$ cat src/rtl/lr35902_oam_sweep.sv
// Sprite attribute memory with CPU, DMA and PPU ports plus a post-reset clear sweep.
// Storage is BPE byte-wide banks so the PPU fetches a whole entry in one cycle.
module lr35902_oam_sweep #(
    parameter int         ENTRIES   = 40,
    parameter int         BPE       = 4,
    parameter logic [7:0] CLEAR_VAL = 8'h00
) (
    input  logic                       clk,
    input  logic                       reset,
    input  logic [7:0]                 cpu_adr,
    input  logic [7:0]                 cpu_din,
    input  logic                       cpu_read,
    input  logic                       cpu_write,
    output logic [7:0]                 cpu_dout,
    input  logic [7:0]                 dma_adr,
    input  logic [7:0]                 dma_din,
    input  logic                       dma_we,
    input  logic [$clog2(ENTRIES)-1:0] ppu_idx,
    input  logic                       ppu_read,
    output logic [BPE*8-1:0]           ppu_dout,
    input  logic                       lock,
    output logic                       busy
);
    localparam int IW    = $clog2(ENTRIES);
    localparam int LW    = $clog2(BPE);
    localparam int BYTES = ENTRIES * BPE;
    localparam logic [IW-1:0] LAST = IW'(ENTRIES - 1);

    // reset_q and busy rely on flop power-up at 0 so the very first reset sweeps.
    logic          reset_q;
    logic          cpu_write_q;
    logic [IW-1:0] cnt;

    logic [IW-1:0] cpu_ent, dma_ent;
    logic [7:0]    cpu_lane, dma_lane;
    logic          cpu_oor, dma_oor, ppu_oor;
    logic          sweep_start, cpu_commit, dma_commit;

    logic          wr_en;
    logic [IW-1:0] wr_ent;
    logic [BPE-1:0] wr_mask;
    logic [7:0]    wr_data;

    logic [BPE-1:0][7:0] cpu_bytes;
    logic [BPE-1:0][7:0] ppu_word;
    logic [7:0]          cpu_byte;

    assign cpu_ent  = IW'(cpu_adr >> LW);
    assign dma_ent  = IW'(dma_adr >> LW);
    assign cpu_lane = cpu_adr & 8'(BPE - 1);
    assign dma_lane = dma_adr & 8'(BPE - 1);
    assign cpu_oor  = 32'(cpu_adr) >= BYTES;
    assign dma_oor  = 32'(dma_adr) >= BYTES;
    assign ppu_oor  = 32'(ppu_idx) >= ENTRIES;

    assign sweep_start = reset & ~reset_q;
    // The CPU strobe commits on its falling cycle; any DMA strobe that cycle wins the port.
    assign cpu_commit  = cpu_write_q & ~cpu_write & ~cpu_oor & ~lock & ~busy & ~dma_we;
    assign dma_commit  = dma_we & ~dma_oor & ~busy;

    always_comb begin
        wr_en   = 1'b0;
        wr_ent  = '0;
        wr_mask = '0;
        wr_data = CLEAR_VAL;
        if (busy) begin
            wr_en   = 1'b1;
            wr_ent  = cnt;
            wr_mask = '1;
        end else if (dma_commit) begin
            wr_en   = 1'b1;
            wr_ent  = dma_ent;
            wr_data = dma_din;
            for (int b = 0; b < BPE; b++) wr_mask[b] = (dma_lane == 8'(b));
        end else if (cpu_commit) begin
            wr_en   = 1'b1;
            wr_ent  = cpu_ent;
            wr_data = cpu_din;
            for (int b = 0; b < BPE; b++) wr_mask[b] = (cpu_lane == 8'(b));
        end
    end

    for (genvar b = 0; b < BPE; b++) begin : g_bank
        logic [7:0] bank [ENTRIES];

        always_ff @(posedge clk) begin
            if (wr_en && wr_mask[b]) bank[wr_ent] <= wr_data;
        end

        assign cpu_bytes[b] = bank[cpu_ent];
        assign ppu_word[b]  = bank[ppu_idx];
    end

    always_comb begin
        cpu_byte = 8'h00;
        for (int b = 0; b < BPE; b++) begin
            if (cpu_lane == 8'(b)) cpu_byte = cpu_bytes[b];
        end
    end

    always_ff @(posedge clk) begin
        reset_q <= reset;
        if (sweep_start) begin
            cnt  <= '0;
            busy <= 1'b1;
        end else if (busy) begin
            cnt <= cnt + IW'(1);
            if (cnt == LAST) busy <= 1'b0;
        end
    end

    always_ff @(posedge clk) begin
        if (reset || busy) cpu_write_q <= 1'b0;
        else               cpu_write_q <= cpu_write;
    end

    // Read ports sample the banks before this edge's write lands, giving read-first data.
    always_ff @(posedge clk) begin
        if (reset) begin
            cpu_dout <= 8'h00;
            ppu_dout <= '0;
        end else begin
            if (cpu_read) cpu_dout <= (cpu_oor || lock || busy) ? 8'hFF : cpu_byte;
            if (ppu_read) ppu_dout <= ppu_oor ? '1 : ppu_word;
        end
    end
endmodule

$ cat config.mk
export PLATFORM = ihp-sg13g2
export DESIGN_NAME = lr35902_oam_sweep
export DESIGN_NICKNAME = d
export VERILOG_FILES = /design/src/rtl/lr35902_oam_sweep.sv
export SDC_FILE = /design/constraint.sdc
export NUM_CORES = 2
export LEC_CHECK = 0
export BUFFER_PORTS_ARGS = -buffer_cell sg13g2_buf_4
export CORE_ASPECT_RATIO = 0.7
export CORE_MARGIN = 20
export CORE_UTILIZATION = 63
export DETAILED_ROUTE_END_ITERATION = 10
export PLACE_DENSITY = 0.87
export RECOVER_POWER = 25
export REMOVE_ABC_BUFFERS = 1
export SLEW_MARGIN = 20
export SYNTH_ARGS = -nofsm -noshare
export SYNTH_HDL_FRONTEND = slang
export SYNTH_SLANG_ARGS = --single-unit
$ cat constraint.sdc
create_clock -name clk -period 2.14 [get_ports clk]
set_input_delay 0.321 -clock clk [delete_from_list [all_inputs] [get_ports clk]]
set_output_delay 0.321 -clock clk [all_outputs]
set_load 0.02 [all_outputs]
## Word level (Yosys, flattened, before mapping)

Memories as Yosys holds them, arrays and structs flattened.
Cells that the tools add are included.

- Add/subtract/negate cells: 1
- $mul: 0
- Div/mod/pow operators: 0
- Order comparisons: 3
- Equality and inequality tests: 7
- Shift operators: 0
- Mux-type cells: 28
- Bitwise logic cells: 15
- Reduce and logical (&&, ||, !) cells: 9

Operators with widths:

| operator | number |
|---|---|
| 2-to-1 mux 8 bit | 8 |
| 2-to-1 mux 32 bit | 1 |
| 2-to-1 mux 6 bit | 3 |
| >= comparator 8 bit (second input constant) | 2 |
| zero test 8 bit | 2 |
| 2-to-1 mux 1 bit | 13 |
| 2-to-1 mux 4 bit | 3 |
| AND 1 bit | 8 |
| == test 2 bit (second input constant) | 4 |
| NOT 1 bit | 7 |
| adder 6 x 1 -> 6 bit (second input constant) | 1 |
| == test 6 bit (second input constant) | 1 |
| >= comparator 6 bit (second input constant) | 1 |
| == test 2 x 1 -> 1 bit (second input constant) | 2 |
| logical AND 1 bit | 4 |
| logical OR 1 bit | 3 |

- Bits in registers: 49
- Bits in latches: 0
- Bits in writable memories: 1280
- ROM bits: 0
- Input port bits: 45
- Output and inout bits: 41
- Logic and storage cells: 73
- Memories: 4

Memories:

| memory | depth | bits a word | rd ports | clocked after Yosys merged registers in | wr ports | line | source |
|---|---|---|---|---|---|---|---|
| g_bank[0].bank | 40 | 8 | 2 | 0 | 1 | 84 | `logic [7:0] bank [ENTRIES];` |
| g_bank[1].bank | 40 | 8 | 2 | 0 | 1 | 84 |  |
| g_bank[2].bank | 40 | 8 | 2 | 0 | 1 | 84 |  |
| g_bank[3].bank | 40 | 8 | 2 | 0 | 1 | 84 |  |

## Logic depth before layout (Yosys ltp)

- Word-level depth: 12
- Gate-level depth with buffers: 15
- Mapped depth without buffers: 7

## Worst setup path before layout

Ideal clock, no wire load.

- Kind: input -> register
- Start point: input port cpu_adr[5]
- End point: memory g_bank[3].bank[11][6]
- Setup time: 0.123 ns
- Arrival: 1.668 ns
- Data required time: 2.017 ns
- Slack: 0.349 ns
- Stages on the path: 14
- Buffers on the path: 7
- Path through: buf_16 -> o21ai_1 -> and4_1 -> buf_8 -> a221oi_1 -> buf_4 -> or4_1 -> buf_4 -> buf_8 -> nor3_2 -> buf_8 -> buf_16 -> nor2_1 -> a21oi_2

- Word-level cells in the longest chain between the ends: 12
- Elaborated cells on any way between the ends: 21
- Classes of those cells: 1 x order compare; 14 x mux; 5 x bitwise; 1 x reduce/logical

RTL lines:

| what | line | source |
|---|---|---|
| from (decl) | 10 | `input logic [7:0] cpu_adr,` |
| >= comparator 8 bit | 52 | `assign cpu_oor = 32'(cpu_adr) >= BYTES;` |
| NOT 1 bit | 58 | `assign cpu_commit = cpu_write_q & ~cpu_write & ~cpu_oor & ~lock & ~busy & ~dma_we;` |
| AND 1 bit (4 in a row) | 58 |  |
| 2-to-1 mux 1 bit / 2-to-1 mux 4 bit (equally long branches) | 75 | `end else if (cpu_commit) begin` |
| 2-to-1 mux 1 bit / 2-to-1 mux 4 bit (equally long branches) | 70 | `end else if (dma_commit) begin` |
| 2-to-1 mux 1 bit / 2-to-1 mux 4 bit (equally long branches) | 66 | `if (busy) begin` |
| logical AND 1 bit | 87 | `if (wr_en && wr_mask[b]) bank[wr_ent] <= wr_data;` |
| 2-to-1 mux 1 bit | 87 |  |
| 2-to-1 mux 1 bit (implied by the code) | 87 |  |
| to (decl) | 84 |  |

Parallel ways exist; a longest one is shown, timed or not.

## Worst setup path in the final report

- Start point: input port cpu_write
- End point: memory g_bank[0].bank[7][1]

- Word-level cells in the longest chain between the ends: 12
- Elaborated cells on any way between the ends: 21
- Classes of those cells: 14 x mux; 6 x bitwise; 1 x reduce/logical

RTL lines:

| what | line | source |
|---|---|---|
| from (decl) | 13 | `input logic cpu_write,` |
| NOT 1 bit * | 58 |  |
| AND 1 bit * (5 in a row) | 58 |  |
| 2-to-1 mux 1 bit / 2-to-1 mux 4 bit (equally long branches) | 75 |  |
| 2-to-1 mux 1 bit / 2-to-1 mux 4 bit (equally long branches) | 70 |  |
| 2-to-1 mux 1 bit / 2-to-1 mux 4 bit (equally long branches) | 66 |  |
| logical AND 1 bit | 87 |  |
| 2-to-1 mux 1 bit | 87 |  |
| 2-to-1 mux 1 bit (implied by the code) | 87 |  |
| to (decl) | 84 |  |

Mark *: on every way between the ends. The rest lies on a longest branch, timed or not.

==> reports/metrics.csv <==
metric,value,unit
leakagePower,5060,nW
io_pins,86,
routabilityCongestion,0.568,
fmax,0.438,GHz
wl_per_cell,45.8,um
htreeDepth,5,
dieWidth,603,um
drive_above_1_share,15.8,%
route.vias.total,68400,
ir_worst_vdd,0.0157,V
synth-seq-cells,1329,
die_height,434,um
violations,"fanout limit, setup timing",
grt_pass1_vias,64000,
layout.nets,8882,
grt_overflow_total,0,
ys_seq_area_share,46.5,%
finalMaxSlewViolations,0,
tightestPinTransition,0.604,ns
hold-worst-slack,0.279,ns
hp-class,in2reg,
crit_arrival,2.58,ns
tns,-13.49,ns
cts-root-buf,buf_16,
final.period_utilization,107,%
num_tap_cells,0,
path_class,in2reg,
end_kind,register,
cp-start-kind,input port,
postPlaceCellArea,152000,um^2
netlist_instances,6620,
status,"complete, but fails checks",
cts_buffers,216,
antenna_found_initial,0,
cts.sinks,1329,
worstPathMaxFanout,6,
start_util,63.9,%
fin_skew,0.0235,ns
initialDrtViolationCount,8327,
setup_viol,391,
track_usage,18.7,%
syn_to_final_growth,16.0,%
vias_per_cell,7.73,
insertion_delay,0.45,ns
port_buffers,85,
core_area,219000,um^2
syn_area,140000,um^2
pre_cts_ws,-0.371,ns
clkTransAtPathRegs,0.03,ns
route.detailed.drc,0,
final_area,162000,um^2
hpwl,282000,um
detail-route-antenna-nets,0,
wl,405000,um
ys_warn_count,1,
period_needed,2.28,ns
synthDistinctLibCells,38,
dieArea,262000,um^2
tritoncts,done,
avgSynthCellArea,21.2,um^2
cap_violations,0,
powerDensity,559,nW/um^2
grt_max_degree,17,
num_rows,103,
synthFlopType,dfrbpq_1,
hold_viol_final,0,
drv_fanout,2,
slew_headroom,75.9,%
grt_pass1_wl,558000,um
cp.required,2.43,ns
clock_path_buffers,4,
firstDrtPassIters,6,
setup_ws,-0.143,ns
finalCoreUtilization,74.1,%
## where the power goes
part           internal, mW  switching (mW)
clock                  15.2            8.28
sequential             44.6            4.87
combinational          8.45            9.39
total                  68.3            22.5
## flip-flops by register name, summed over array words and instances, names as in the netlist
register,count
g_bank.bank,1280
ppu_dout,32
cpu_dout,8
cnt,6
busy,1
cpu_write_q,1
reset_q,1
## area by class of cell
cell class,instances,area [um^2]
Sequential cell,1329,65100
Multi-Input combinational cell,4439,60300
Fill cell,7600,56700
Timing Repair Buffer,1502,17200
Clock buffer,224,10200
Tie cell,1329,9650
Inverter,20,109
Antenna cell,2,10.9
Clock inverter,1,5.44
## cell families after synthesis
group	synth area share [%]
AND/OR/NAND/NOR	11.8
AO/OA/AOI/OAI	12.1
flip-flops	46.5
buffers and inverters	10.4
multiplexers	19.1
XOR/XNOR	0.0622
other	0.00518
## worst paths after layout
check	from	endpoint	slack, ns	cells after the start
worst max-delay path	cpu_write	g_bank[0].bank[7][1]	-0.14	13
worst min-delay path	dma_din[3]	g_bank[3].bank[18][3]	0.28	4
worst max register to register	busy	g_bank[0].bank[16][1]	-0.06	13
worst min register to register	g_bank[3].bank[38][7]	g_bank[3].bank[38][7]	0.30	2
## cells in the mapped netlist, types with 5 or more instances
library cell / n / area [um^2]
nor2b_1: 26 / 236
nor3_1: 13 / 118
nor4_1: 15 / 163
nor2_2: 30 / 327
nor3_2: 128 / 2090
mux2_1: 175 / 3180
and2_1: 14 / 127
and4_1: 5 / 72.6
or2_1: 21 / 191
nand3b_1: 16 / 203
o21ai_1: 335 / 3040
nand4_1: 29 / 316
a21oi_1: 979 / 8880
buf_1: 250 / 1810
a21o_1: 19 / 241
or4_1: 8 / 116
nand2b_1: 171 / 1550
nand3_1: 59 / 535
dfrbpq_1: 1329 / 65100
nor2_1: 1160 / 8420
buf_2: 127 / 1150
nor2b_2: 12 / 152
buf_8: 230 / 5430
a221oi_1: 74 / 1070
inv_1: 20 / 109
a21oi_2: 191 / 2770
nand2_1: 236 / 1710
a22oi_1: 85 / 922
buf_16: 93 / 4220
mux4_1: 618 / 23500
buf_4: 131 / 1900
## metal layers
| metal | part of all wire, % | global-route usage, % | wire, um |
|---|---|---|---|
| Metal2 | 42 | 42.2 | 169000 |
| Metal3 | 42 | 29.2 | 170000 |
| Metal4 | 15 | 4.02 | 58800 |
| Metal5 | 1.8 | 0.582 | 7350 |
## worst max-delay path, cell delays in order
cell	delay [ns]
dlygate4sd3_1	0.38
buf_4	0.09
nor2b_1	0.11
and4_2	0.27
a221oi_1	0.16
buf_1	0.12
buf_1	0.10
or3_1	0.20
buf_8	0.12
nor3_2	0.29
buf_2	0.21
nor2_1	0.09
a21oi_1	0.12
## layout by cell type (no fill, tap or decap), types with 8 or more instances in the layout
cell,count
a21oi_2,191
nor3_1,15
buf_16,236
and2_1,14
a21oi_1,979
nand3b_1,16
nor2b_2,12
buf_8,192
dfrbpq_1,1328
nor2_2,30
inv_1,21
mux4_1,618
buf_4,290
nor4_1,15
nand4_1,29
o21ai_1,335
nand3_1,59
nor2b_1,26
nor3_2,126
a221oi_1,74
a21o_1,19
a22oi_1,85
nor2_1,1160
nand2b_1,171
or4_1,8
buf_2,309
buf_1,697
tiehi,1329
or2_1,21
nand2_1,236
mux2_1,175
## what timing repair did
action	4_1_cts	5_1_grt
setup buffers	5	23
pin swaps	3	15
gates resized for setup	1	15
hold buffers	2	0
endpoints found under the setup margin	47	495
hold endpoints to repair	3	0
## per-stage QoR
step / std cells / power, mW
floorplan: 7117 / 57.9
global placement: 8586 / 63.9
detailed placement: 8589 / 65.3
CTS: 8821 / 89.1
global route: 8844 / 92.5
finish: 8846 / 90.8
(Power assumes the default switching activity.)
